**src/rtl/mby_egr_pod_injector.sv**
```systemverilog
// Egress dirty-pod injector: queues freed pod pointers and drops them into empty ring slots.
// Optional MBY_POD_INJ_STATS_EN adds saturating injection / stall-cycle counters.
module mby_egr_pod_injector #(
    parameter int PTR_W    = 14,
    parameter int DEPTH    = 16,
    parameter int HI_WM    = 12,
    parameter int STARVE_C = 255
) (
    input  logic             cclk,
    input  logic             reset_n,
    input  logic             pod_free_valid,
    input  logic [PTR_W-1:0] pod_free_ptr,
    output logic             pod_free_ready,
    input  logic             pod_ring_in_valid,
    input  logic [PTR_W-1:0] pod_ring_in_ptr,
    input  logic             pod_ring_stall_in,
    output logic             pod_ring_out_valid,
    output logic [PTR_W-1:0] pod_ring_out_ptr,
    output logic             pod_fifo_hi,
    output logic             pod_starve
`ifdef MBY_POD_INJ_STATS_EN
    ,
    output logic [31:0]      pod_inj_cnt,
    output logic [31:0]      pod_stall_cnt
`endif
);

    localparam int AW = $clog2(DEPTH);
    localparam int SW = $clog2(STARVE_C + 1);
    localparam logic [AW:0]   FULL_LVL = (AW+1)'(DEPTH);
    localparam logic [AW:0]   HI_LVL   = (AW+1)'(HI_WM);
    localparam logic [SW-1:0] STV      = SW'(STARVE_C);

    typedef enum logic [1:0] {IDLE, INJ, STALL} state_t;

    state_t           state, state_nxt;
    logic [PTR_W-1:0] mem [DEPTH];
    logic [AW-1:0]    wr_ptr, rd_ptr;
    logic [AW:0]      count, count_nxt;
    logic             push, pop, full, empty;
    logic [SW-1:0]    starve_cnt, starve_cnt_nxt;
    logic             starve_inc, starve_clr;

    assign full           = (count == FULL_LVL);
    assign empty          = (count == '0);
    assign pod_free_ready = reset_n & ~full;
    assign push           = pod_free_valid & pod_free_ready;
    // Inject only into an empty slot while GPM is not stalling.
    assign pop            = ~pod_ring_in_valid & ~pod_ring_stall_in & ~empty;
    assign count_nxt      = count + {{AW{1'b0}}, push} - {{AW{1'b0}}, pop};

    always_ff @(posedge cclk) begin
        if (!reset_n) begin
            wr_ptr <= '0;
            rd_ptr <= '0;
            count  <= '0;
        end else begin
            if (push) wr_ptr <= wr_ptr + 1'b1;
            if (pop)  rd_ptr <= rd_ptr + 1'b1;
            count <= count_nxt;
        end
    end

    always_ff @(posedge cclk) begin
        if (push) mem[wr_ptr] <= pod_free_ptr;
    end

    always_ff @(posedge cclk) begin
        if (!reset_n) begin
            pod_ring_out_valid <= 1'b0;
            pod_ring_out_ptr   <= '0;
        end else if (pod_ring_in_valid) begin
            pod_ring_out_valid <= 1'b1;
            pod_ring_out_ptr   <= pod_ring_in_ptr;
        end else if (pop) begin
            pod_ring_out_valid <= 1'b1;
            pod_ring_out_ptr   <= mem[rd_ptr];
        end else begin
            pod_ring_out_valid <= 1'b0;
            pod_ring_out_ptr   <= '0;
        end
    end

    always_ff @(posedge cclk) begin
        if (!reset_n) pod_fifo_hi <= 1'b0;
        else          pod_fifo_hi <= (count_nxt >= HI_LVL);
    end

    always_ff @(posedge cclk) begin
        if (!reset_n) state <= IDLE;
        else          state <= state_nxt;
    end

    always_comb begin
        state_nxt = state;
        unique case (state)
            IDLE:    if (push) state_nxt = INJ;
            INJ: begin
                if (pod_ring_stall_in)     state_nxt = STALL;
                else if (count_nxt == '0)  state_nxt = IDLE;
            end
            STALL: begin
                if (!pod_ring_stall_in)
                    state_nxt = (count_nxt == '0) ? IDLE : INJ;
            end
            default: state_nxt = IDLE;
        endcase
    end

    // Starvation only accrues while injecting is allowed but the ring stays full.
    always_comb begin
        starve_inc = 1'b0;
        starve_clr = pop;
        unique case (state)
            IDLE:    starve_clr = 1'b1;
            INJ:     starve_inc = ~pop & ~pod_ring_stall_in;
            STALL:   starve_inc = 1'b0;
            default: starve_clr = 1'b1;
        endcase
    end

    always_comb begin
        starve_cnt_nxt = starve_cnt;
        if (starve_clr)
            starve_cnt_nxt = '0;
        else if (starve_inc && starve_cnt != STV)
            starve_cnt_nxt = starve_cnt + 1'b1;
    end

    always_ff @(posedge cclk) begin
        if (!reset_n) begin
            starve_cnt <= '0;
            pod_starve <= 1'b0;
        end else begin
            starve_cnt <= starve_cnt_nxt;
            if (pop)
                pod_starve <= 1'b0;
            else if (starve_cnt_nxt == STV)
                pod_starve <= 1'b1;
        end
    end

`ifdef MBY_POD_INJ_STATS_EN
    always_ff @(posedge cclk) begin
        if (!reset_n) begin
            pod_inj_cnt   <= '0;
            pod_stall_cnt <= '0;
        end else begin
            if (pop && pod_inj_cnt != '1)
                pod_inj_cnt <= pod_inj_cnt + 1'b1;
            if (pod_ring_stall_in && !empty && pod_stall_cnt != '1)
                pod_stall_cnt <= pod_stall_cnt + 1'b1;
        end
    end
`endif

endmodule

```
**config.mk**
```make
export PLATFORM = asap7
export DESIGN_NAME = mby_egr_pod_injector
export DESIGN_NICKNAME = d
export VERILOG_FILES = /design/src/rtl/mby_egr_pod_injector.sv
export SDC_FILE = /design/constraint.sdc
export NUM_CORES = 1
export LEC_CHECK = 0
export ABC_AREA = 0
export BUFFER_PORTS_ARGS = -buffer_cell BUFx2_ASAP7_75t_R
export CORE_ASPECT_RATIO = 1.4
export CORE_MARGIN = 2
export CORE_UTILIZATION = 62
export CORNER = WC
export DETAILED_ROUTE_END_ITERATION = 6
export PLACE_DENSITY = 0.86
export SLEW_MARGIN = 40
export SYNTH_ARGS = -nofsm -noshare
export SYNTH_HDL_FRONTEND = slang
export SYNTH_SLANG_ARGS = --single-unit
```
**constraint.sdc**
```tcl
# times in ps, capacitances in fF
create_clock -name cclk -period 860 [get_ports cclk]
set_input_delay 172 -clock cclk [delete_from_list [all_inputs] [get_ports cclk]]
set_output_delay 172 -clock cclk [all_outputs]
set_load 1 [all_outputs]
```
# == After elaboration in Yosys (flattened, before gate mapping) ==
# Memory sizes are Yosys's and may differ from the RTL's. A register that Yosys moved wholly into a read port is not among the register bits.
# Cells that the tools add are included.
# classes
bitwise,11
reduce_logical,7
n_lt_le_gt_ge,1
mux,18
n_addsub,5
n_eq_ne,8
# ops
operator,n
$mux 14,2
$mux 8,2
$logic_not 5->1,2
$add 4x1->4 const B,2
$add 8x1->8 const B,1
$eq 8x8->1 const B,1
$mux 2,4
$mux 4,2
$ne 8x8->1 const B,1
$mux 1,7
$not 1->1,6
$pmux 2 s3,1
$add 5x1->5,1
$and 1x1->1,5
$eq 5x5->1 const B,1
$ge 5x4->1 const B,1
$sub 5x1->5,1
$ne 2x2->1 const B,2
$reduce_or 2->1,2
$ne 3x3->1 const B,1
$reduce_and 3->1,1
$eq 2x1->1 const B,1
$eq 2x2->1 const B,1
$logic_not 2->1,1
$logic_and 1x1->1,1
# word_totals
regBits,40
mem_count,1
mem_bits_rw,224
word_cells,60
inputBits,33
# memory_table
memory,depth,width,read_ports,rd_clocked_by_memory_dff,wr,line_no,text
mem,16,14,1,1,1,37,logic [PTR_W-1:0] mem [DEPTH];

# == Depth between registers and ports, before layout ==
# Gate-level depths: netlist of run 1.
# depth
word_depth,10
ltp_mapped,13

# == Least setup slack after synthesis of run 1 ==
# OpenSTA, ideal clock, no wires.
# synth_timing
path_type,input to register
start,in reset_n
end,reg state[0]
path_buffers,2
t_arrival_ps,698.3
cell_stages,13
path_slack_ps,153.5
cell_sequence,BUFx6f > NAND2x1 > AOI21x1 > XNOR2x1 > OR2x2 > FAx1 > INVx1 > OR3x1 > OA211x2 > OA22x2 > OR4x1 > AO32x1 > BUFx3
# synth_via
elab_chain_len,8
# synth_rtl
element,line_no,text
start: declaration,10,"input logic reset_n,"
$and 1x1->1,46,assign pod_free_ready = reset_n & ~full;
$and 1x1->1,47,assign push = pod_free_valid & pod_free_ready;
$add 5x1->5,50,"assign count_nxt = count + {{AW{1'b0}}, push} - {{AW{1'b0}}, pop};"
$sub 5x1->5,50,
$logic_not 5->1,"100, 104",
$mux 1,104,state_nxt = (count_nxt == '0) ? IDLE : INJ;
$mux 2,103,if (!pod_ring_stall_in)
$pmux 2 s3,96,unique case (state)
end signal: assignment,91,else state <= state_nxt;
end: declaration,36,"state_t state, state_nxt;"
# Several ways; a longest one is shown, not always the timed one. The select of a mux whose other input is x is not followed.
# A chain may end at the register's enable or synchronous reset.

# == Worst setup path in the final report of run 1 ==
# layout_timing
start,reg count[2]
end,reg state[0]
# layout_via
elab_chain_len,10
# layout_rtl
element,line_no,text
start: declaration,39,"logic [AW:0] count, count_nxt;"
start signal: assignment,60,count <= count_nxt;
$eq 5x5->1,44,assign full = (count == FULL_LVL);
$not 1->1,46,
$and 1x1->1,46,
$and 1x1->1,47,
$add 5x1->5,50,
$sub 5x1->5,50,
$logic_not 5->1,"100, 104",
$mux 1,104,
$mux 2,103,
$pmux 2 s3,96,
# Several ways; a longest one is shown, not always the timed one. The select of a mux whose other input is x is not followed.

==> flow_summary.toml, run 1 <==
[timing]
setup_slack_ps = 178
maxSlewHeadroom = 0.402
fmax_mhz = 1470
timing.final.hold_violations = 0
tightest_slew_ps = 191
maxSlewViolCount = 0
fin_tns_setup_ps = 0
rsz0062_at_grt = "no"
final_min_period_over_clock_period = 0.794
timing.clock.skew_ps = 13.6
setup_violations = 0
timing.final.crit_period_ps = 682
finalHoldWorstSlack_ps = 59.3

[worst_setup_path]
setup.worst_path.start_class = "register"
worst-r2r-cell-count = 11
critPathMaxStageDelay_ps = 112
worst-setup-path-type = "register to register"
worstPathCellList = "AND5x2 -> NOR2x2 -> XNOR2x1 -> OR2x2 -> FAx1 -> INVx1 -> OR3x1 -> OA211x2 -> OA22x2 -> OR4x1 -> AO32x1"
critPathSlowestCell = "DFFHQNx1_ASAP7_75t_R"
worst_ep_required_time_ps = 1003
setup.worst_path.end_class = "register"
cp.arrival_ps = 826
critPathMaxFanout = 9

[floorplanning]
placement_rows = 73
die_w_um = 18.3
floorplan.die_area_um2 = 439
die_h_um = 24.0
floorplan.initialDensity = 0.633
num_ports = 51
coreArea_um2 = 280

[pwr]
total_leakage_power_nw = 2300
ir_drop_mv = 1.43
power_per_cell_area_nw_per_um2 = 4370

[placed_design]
dp.final_hpwl_mm = 2.38
place.port_buffers = 50
detailedPlace.worstSlack_ps = 128
gp_routability_congestion = 0.564
placement.cell_area_um2 = 180

[detailed_routing]
drt-wirelength-per-cell_um = 2.28
dr_drc_count = 0
routed_via_density = 7.50
route.vias.total = 11700
routed_wl_mm = 3.56
ant_nets = 0
detailedRoute.firstPassIterationCount = 6
first_iter_violations = 300

[synthesis]
dominant_combinational_cell_family_by_area_after_synthesis = "compound AO/OA/AOI/OAI gates"
synth-simple-area-share = 0.219
synth.top_cells.by_area = "DFFHQNx1_ASAP7_75t_R (44%), NOR2x1_ASAP7_75t_R (10%), AO21x1_ASAP7_75t_R (10%), OA211x2_ASAP7_75t_R (7.5%), NAND2x1_ASAP7_75t_R (7.2%)"
synth_compound_area_frac = 0.231
synth_nets = 1414
ys_seq_area_frac = 0.441
syn_area_per_cell_um2 = 0.128
synth.largest_area_cell = "DFFHQNx1_ASAP7_75t_R"
synth_cell_types = 32
synth-xor-area-share = 0.0138
ys.warnings.count = 1
yosys_register_bits = 268
synth_top_area_share = 0.441
syn_area_um2 = 177
post_synth_inst_count = 1380
adder_cell_share_of_the_synthesized_area = 0.00115

[global_routing]
busiest_layer_in_global_routing = "M3"
groute.layer.m2.usage = 0.199
groute.layer.m3.usage = 0.209
globalRouteTotalUtil = 0.0940
grt_max_degree = 65
grt_use_m4 = 0.0246
grt_pass1_wl_mm = 5.47
via_count_of_the_first_global_routing_pass = 10500
globalRouteOverflowTotal = 0

[final_layout]
mostFrequentLayoutCells = "DFFHQNx1_ASAP7_75t_R (266), NOR2x1_ASAP7_75t_R (203), AO21x1_ASAP7_75t_R (202)"
antenna-diode-count = 0
multi_input_area_um2 = 82.3
final_area_um2 = 187
flow.area_growth_from_synthesis_pct = 5.62
final_core_utilization = 0.669
mostFrequentLayoutCell = "DFFHQNx1_ASAP7_75t_R"
seq_area_um2 = 78.2
fillCellCount = 1416
final_nets = 1427
final_layout_size_suffix_gt1_frac = 0.271

[clock_tree]
post_cts_hold_buffer_count = 0
cts_buffer_depth = 3
clockRootBuffer = "BUFx4_ASAP7_75t_R"
clock_latency_of_the_later_clocked_register_in_the_worst_skew_pair_ps = 151
reg_clk_slew_reported_paths_ps = 24
cts.repair.resized = 0
cts.sinks = 268
postCtsSetupBuffers = 0
clock_tree.htree_level_count = 1
cts_tree = "built"
cts_inserted_buffers = 31

[worst_hold_path]
worst_hold_path.num_cells = 2
holdCritPathClass = "input pin to register"

[flow_run]
max_cap_viol_count = 0

[run_status]
status = "finished clean"
synth_stat cells, drive strengths merged:
cell,number
XOR2,5
NOR2,205
OR2,8
AO32,15
OR4,6
DFFHQN,268
OR3,6
AND4,4
OA22,1
INV,148
NAND2,146
AO21,202
AND2,32
AO33,1
OA21,33
BUF,115
AND3,21
AND5,4
XNOR2,10
OA211,114
OR5,2
OA33,28
NAND3,1
OAI21,2
FA,1
AOI21,2
registers in the layout, indices dropped and copies added (netlist names), named ones only:
signal              flops
mem                   224
state                   2
rd_ptr                  4
wr_ptr                  4
pod_fifo_hi             1
pod_ring_out_valid      1
pod_ring_out_ptr       14
count                   5
pod_starve              1
starve_cnt              8
final timing paths:
path	end	slack [ps]	start
max	state[0]	178	count[2]
min	state[1]	59	pod_ring_stall_in
max reg2reg	state[0]	178	count[2]
min reg2reg	mem[15][6]	98	mem[15][6]
per-stage QoR:
stage,std cells,power (mW)
floorplan,1380,0.580
detailed placement,1506,0.604
finish,1559,0.819
CTS,1559,0.818
global route,1559,0.839
global placement,1490,0.600
power by group:
group	switching [mW]	internal [mW]	leakage [nW]	total [mW]
Clock	0.0987	0.123	134	0.222
Combinational	0.0785	0.131	1310	0.211
Sequential	0.0323	0.353	857	0.386
Total	0.209	0.607	2300	0.819
critical path, delay by kind of cell, from the launching register on:
family / cells / cell delay (ps)
simple gates: 5 / 279
fa+ha+maj: 1 / 62
xor+xnor: 1 / 49
flops: 1 / 112
compound gates: 3 / 137
buf+inv: 1 / 33
cell type report:
class	count	area share
flip-flops and latches	268	0.418
clock buffers	52	0.0395
inverters	148	0.0347
clock inverters	1	0.000545
multi-input cells	849	0.440
repair buffers	95	0.0449
well taps	146	0.0227
routing by layer:
metal / share of wire / routed length, um
M2: 0.33 / 1190
M3: 0.52 / 1860
M4: 0.12 / 424
M5: 0.025 / 88
M6: 0 / 0
M7: 0 / 0
cells by family (layout without fill, tap and decap cells):
| family | count (synthesis) | after routing |
|---|---|---|
| compound gates | 398 | 398 |
| xor+xnor | 15 | 15 |
| fa+ha+maj | 1 | 1 |
| buf+inv | 263 | 296 |
| flops | 268 | 268 |
| simple gates | 435 | 435 |
(Power assumes the default switching activity.)
==> run 2: changes to the inputs <==
CORE_UTILIZATION = 56   (was 62)
PLACE_DENSITY = 0.82   (was 0.86)
clock period = 605 ps   (was 860 ps; I/O delays follow)
==> flow_summary.toml, run 2 (synthesized netlist as in run 1, its figures left out) <==
[global_routing]
globalRouteTotalUtil = 0.0848
via_count_of_the_first_global_routing_pass = 10500
grt_pass1_wl_mm = 5.34
grt_max_degree = 57
globalRouteOverflowTotal = 0

[clock_tree]
clockRootBuffer = "BUFx4_ASAP7_75t_R"
cts_inserted_buffers = 31
cts.sinks = 268
clock_latency_of_the_later_clocked_register_in_the_worst_skew_pair_ps = 151
reg_clk_slew_reported_paths_ps = 24
post_cts_hold_buffer_count = 0
cts_tree = "built"
cts_buffer_depth = 3
clock_tree.htree_level_count = 1

[floorplanning]
num_ports = 51
die_h_um = 25.0
floorplan.die_area_um2 = 477
placement_rows = 77
coreArea_um2 = 311
die_w_um = 19.0
floorplan.initialDensity = 0.570

[detailed_routing]
drt-wirelength-per-cell_um = 2.17
detailedRoute.firstPassIterationCount = 4
ant_nets = 0
routed_via_density = 7.33
first_iter_violations = 322
routed_wl_mm = 3.43
route.vias.total = 11600
dr_drc_count = 0

[timing]
fin_tns_setup_ps = 0
setup_violations = 0
fmax_mhz = 1700
final_min_period_over_clock_period = 0.970
timing.final.hold_violations = 0
timing.final.crit_period_ps = 587
tightest_slew_ps = 180
timing.clock.skew_ps = 12.8
maxSlewHeadroom = 0.438
rsz0062_at_grt = "no"
finalHoldWorstSlack_ps = 27.4
maxSlewViolCount = 0

[worst_setup_path]
critPathMaxStageDelay_ps = 101
worst-r2r-cell-count = 11
worst-setup-path-type = "register to register"
setup.reg_to_reg.worst_slack_ps = 18
setup.worst_path.end_class = "register"
worstPathCellList = "AND4x2 -> AOI21x1 -> XNOR2x1 -> OR2x2 -> FAx1 -> INVx1 -> OR3x1 -> OA211x2 -> OA22x2 -> OR4x1 -> AO32x1"
critPathSlowestCell = "DFFHQNx1_ASAP7_75t_R"
setup.worst_path.start_class = "register"
critPathMaxFanout = 5
cp.arrival_ps = 734
worst_ep_required_time_ps = 752
timing.rr.start = "count[0]"
r2r-end = "state[0]"

[final_layout]
final_core_utilization = 0.608
leading_registers_by_flop_count = "mem: 224 flops, pod_ring_out_ptr: 14 flops, starve_cnt: 8 flops"
mostFrequentLayoutCell = "DFFHQNx1_ASAP7_75t_R"
final_layout_size_suffix_gt1_frac = 0.279
final_nets = 1438
mostFrequentLayoutCells = "DFFHQNx1_ASAP7_75t_R (266), NOR2x1_ASAP7_75t_R (203), AO21x1_ASAP7_75t_R (202)"
max_reg_flops = 224
largest_register = "mem"
antenna-diode-count = 0
flow.area_growth_from_synthesis_pct = 6.69
post_layout_nonfiller_instances = 1579

[pwr]
power.net_switching_mw = 0.301
combinationalPowerShare = 0.270
swShare = 0.256
total_leakage_power_nw = 2330
ir_drop_mv = 2.45
int_pwr_mw = 0.875
seq_power_share = 0.460
clkPwrFrac = 0.270
power_per_cell_area_nw_per_um2 = 6230

[worst_hold_path]
min_delay_worst_endpoint = "pod_ring_out_ptr[4]"
hold_path_startpoint = "pod_ring_in_ptr[4]"
worst_hold_path.num_cells = 3
holdCritPathClass = "input pin to register"

[run_status]
status = "finished clean"

[placed_design]
dp.final_hpwl_mm = 2.26
gp_routability_congestion = 0.561
place.port_buffers = 50
post-place-cells = 1520

[flow_run]
max_cap_viol_count = 0
[run 2: stage by stage]
| stage | power (mW) | instance area [um2] | setup slack, ps |
|---|---|---|---|
| floorplan | 0.824 | 177 | -52.0 |
| global placement | 0.859 | 179 | 10.2 |
| detailed placement | 0.864 | 180 | -0.107 |
| CTS | 1.17 | 188 | 5.39 |
| global route | 1.21 | 189 | 2.55 |
| finish | 1.18 | 189 | 18.1 |
[run 2: worst max-delay path by stage]
stage | from | to | slack (ps) | cells after the start
after floorplan | count[1] | state[0] | -52 | 12
after global placement | pod_ring_in_valid | state[0] | 10 | 12
after detailed placement | pod_ring_in_valid | state[0] | -0.1 | 12
after global routing | count[0] | state[0] | 3 | 11
final | count[0] | state[0] | 18 | 11
after CTS | count[0] | state[0] | 5 | 11
[run 2: critical path: cells and delay by family (launching register included)]
| kind | cells | cell delay (ps) |
|---|---|---|
| AND/OR/NAND/NOR | 4 | 214 |
| flip-flops | 1 | 101 |
| adder cells (fa/ha/maj) | 1 | 42 |
| buffers and inverters | 1 | 30 |
| XOR/XNOR | 1 | 37 |
| AO/OA/AOI/OAI | 4 | 160 |
[run 2: cell type report]
| class | count | area (um2) |
|---|---|---|
| Multi-Input combinational cell | 849 | 82.4 |
| Sequential cell | 268 | 78.2 |
| Tap cell | 154 | 4.49 |
| Inverter | 148 | 6.50 |
| Clock inverter | 2 | 0.394 |
| Timing Repair Buffer | 106 | 9.64 |
| Fill cell | 1552 | 122 |
| Clock buffer | 52 | 7.44 |
[run 2: power groups by stage]
stage          clock network, mW  logic (mW)  registers (mW)
2_1_floorplan                  0       0.271           0.553
3_3_place_gp                   0       0.303           0.555
3_5_place_dp                   0       0.308           0.556
4_1_cts                    0.320       0.310           0.542
5_1_grt                    0.334       0.331           0.545
6_report                   0.318       0.318           0.542
[run 2: per-layer routing]
metal / global-route usage / vias up / wire length, um / share of wire
M3: 0.188 / 615 / 1780 / 0.52
M6: 0 / 0 / 0 / 0
M5: 0.0156 / 0 / 77 / 0.022
M2: 0.182 / 6253 / 1200 / 0.35
M4: 0.0222 / 79 / 381 / 0.11
M1: - / 4633 / - / -
M7: 0 / - / 0 / 0
[run 2: repair_timing]
action,4_1_cts,5_1_grt
gates resized for setup,0,2
setup endpoints to repair,0,1
setup buffers,0,1
==> run 3: changes to the inputs <==
CELL_PAD_IN_SITES_DETAIL_PLACEMENT = 1   (was default)
CELL_PAD_IN_SITES_GLOBAL_PLACEMENT = 2   (was default)
CORE_UTILIZATION = 37   (was 56)
PLACE_DENSITY = 0.81   (was 0.82)
RECOVER_POWER = 25   (was default)
==> flow_summary.toml, run 3 (synthesized netlist as in run 1, its figures left out) <==
[placed_design]
place.port_buffers = 50
placement.cell_area_um2 = 181
gp_routability_congestion = 0.555
dp.final_hpwl_mm = 2.64
post-place-cells = 1565
detailedPlace.worstSlack_ps = 0.585

[detailed_routing]
wl_m4_um = 289
amount_of_wire_on_m3_after_detailed_routing_mm = 2.07
wl_on_m2_mm = 1.54
routed_via_density = 7.34
route.vias.total = 11700
routed_wl_mm = 4.00
drt-wirelength-per-cell_um = 2.51
detailedRoute.firstPassIterationCount = 4
ant_nets = 0
first_iter_violations = 321
dr_drc_count = 0

[timing]
setup_slack_ps = 12.6
tightest_slew_ps = 181
maxSlewViolCount = 0
timing.final.crit_period_ps = 592
finalHoldWorstSlack_ps = 57.2
fmax_mhz = 1690
final_min_period_over_clock_period = 0.979
timing.clock.skew_ps = 13.6
setup_violations = 0
fin_tns_setup_ps = 0
timing.final.hold_violations = 0
maxSlewHeadroom = 0.436

[final_layout]
largest_register = "mem"
mostFrequentLayoutCells = "DFFHQNx1_ASAP7_75t_R (266), NOR2x1_ASAP7_75t_R (203), AO21x1_ASAP7_75t_R (202)"
max_reg_flops = 224
post_layout_nonfiller_instances = 1595
final_area_um2 = 188
antenna-diode-count = 0
final_core_utilization = 0.398
multi_input_area_um2 = 82.4
leading_registers_by_flop_count = "mem: 224 flops, pod_ring_out_ptr: 14 flops, starve_cnt: 8 flops"
flow.area_growth_from_synthesis_pct = 6.01
final_layout_size_suffix_gt1_frac = 0.268
seq_area_um2 = 78.2
fillCellCount = 2797
mostFrequentLayoutCell = "DFFHQNx1_ASAP7_75t_R"
final_nets = 1430

[global_routing]
globalRouteTotalUtil = 0.0697
globalRouteOverflowTotal = 0
grt_pass1_wl_mm = 6.01
grt_max_degree = 55
via_count_of_the_first_global_routing_pass = 10900

[pwr]
post-layout-total-power_mw = 1.16
total_leakage_power_nw = 2280
power_per_cell_area_nw_per_um2 = 6160
ir_drop_mv = 1.96

[worst_hold_path]
min_delay_worst_endpoint = "pod_ring_out_ptr[4]"
hold_path_startpoint = "pod_ring_in_ptr[4]"
worst_hold_path.num_cells = 3
holdCritPathClass = "input pin to register"

[worst_setup_path]
setup.worst_path.start_class = "register"
critPathMaxStageDelay_ps = 97
setup.reg_to_reg.worst_slack_ps = 13
crit_path_start = "count[0]"
cp.arrival_ps = 709
worst-r2r-cell-count = 11
worstPathCellList = "AND4x1 -> AOI21x1 -> XNOR2x1 -> OR2x2 -> FAx1 -> INVx1 -> OR3x1 -> OA211x2 -> OA22x2 -> OR4x1 -> AO32x1"
setup.worst_path.end_class = "register"
r2r-end = "state[0]"
worst-setup-path-type = "register to register"
worst_ep_required_time_ps = 722
critPathMaxFanout = 4
timing.rr.start = "count[0]"
critPathSlowestCell = "DFFHQNx1_ASAP7_75t_R"

[floorplanning]
floorplan.initialDensity = 0.375
die_w_um = 22.5
die_h_um = 29.9
num_ports = 51
placement_rows = 95
floorplan.die_area_um2 = 672
coreArea_um2 = 472

[clock_tree]
cts_buffer_depth = 3
reg_clk_slew_reported_paths_ps = 24
clock_latency_of_the_later_clocked_register_in_the_worst_skew_pair_ps = 123
post_cts_hold_buffer_count = 0
cts_inserted_buffers = 16
clockRootBuffer = "BUFx8_ASAP7_75t_R"
cts.sinks = 268
clock_tree.htree_level_count = 1
cts_tree = "built"

[flow_run]
max_cap_viol_count = 0

[run_status]
status = "finished clean"
[run 3: changes by cell type in the layout (fill, tap and decap cells not counted), moves of 3 or more]
cell / before / now
BUFx3_ASAP7_75t_R: 10 / 16
BUFx2_ASAP7_75t_R: 86 / 94
BUFx5_ASAP7_75t_R: 9 / 0
BUFx8_ASAP7_75t_R: 28 / 3
BUFx4f_ASAP7_75t_R: 7 / 2
BUFx10_ASAP7_75t_R: 4 / 1
BUFx4_ASAP7_75t_R: 3 / 0
BUFx16f_ASAP7_75t_R: 2 / 14
[run 3: how the worst max path moves through the flow]
stage	to	slack, ps	cells past startpoint
finish	state[0]	13	11
global route	state[0]	-2	11
CTS	state[0]	6	11
detailed placement	state[0]	0.6	12
global placement	state[0]	7	12
floorplan	state[0]	-52	12
[run 3: where the power goes]
group | leakage (nW) | switching, mW | internal (mW) | total [mW]
logic | 1300 | 0.121 | 0.193 | 0.315
clock network | 126 | 0.144 | 0.155 | 0.299
registers | 857 | 0.0409 | 0.502 | 0.544
[run 3: final cells by class]
| type | instances | area share |
|---|---|---|
| Clock buffer | 24 | 0.0306 |
| Clock inverter | 3 | 0.00264 |
| Inverter | 148 | 0.0346 |
| Multi-Input combinational cell | 849 | 0.439 |
| Sequential cell | 268 | 0.416 |
| Tap cell | 190 | 0.0295 |
| Timing Repair Buffer | 113 | 0.0478 |
[run 3: worst max-delay path: cells and delay by family (launching register included)]
kind / cells / cell delay (ps)
AOI/OAI and AO/OA: 4 / 162
and+or+nand+nor: 4 / 213
DFF: 1 / 97
xor gates and xnor gates: 1 / 39
adders and majority gates: 1 / 47
buffers and inverters: 1 / 29
[run 3: repair_timing]
item                       4_1_cts  5_1_grt
setup buffers                    0        3
gates resized for setup          0        1
setup endpoints to repair        0        1
[run 3: layer usage]
metal  global-route usage  part of all wire
M3                  0.154              0.52
M4                 0.0141             0.072
M7                      0                 0
M5                 0.0152             0.025
M2                  0.152              0.39
M6                      0                 0
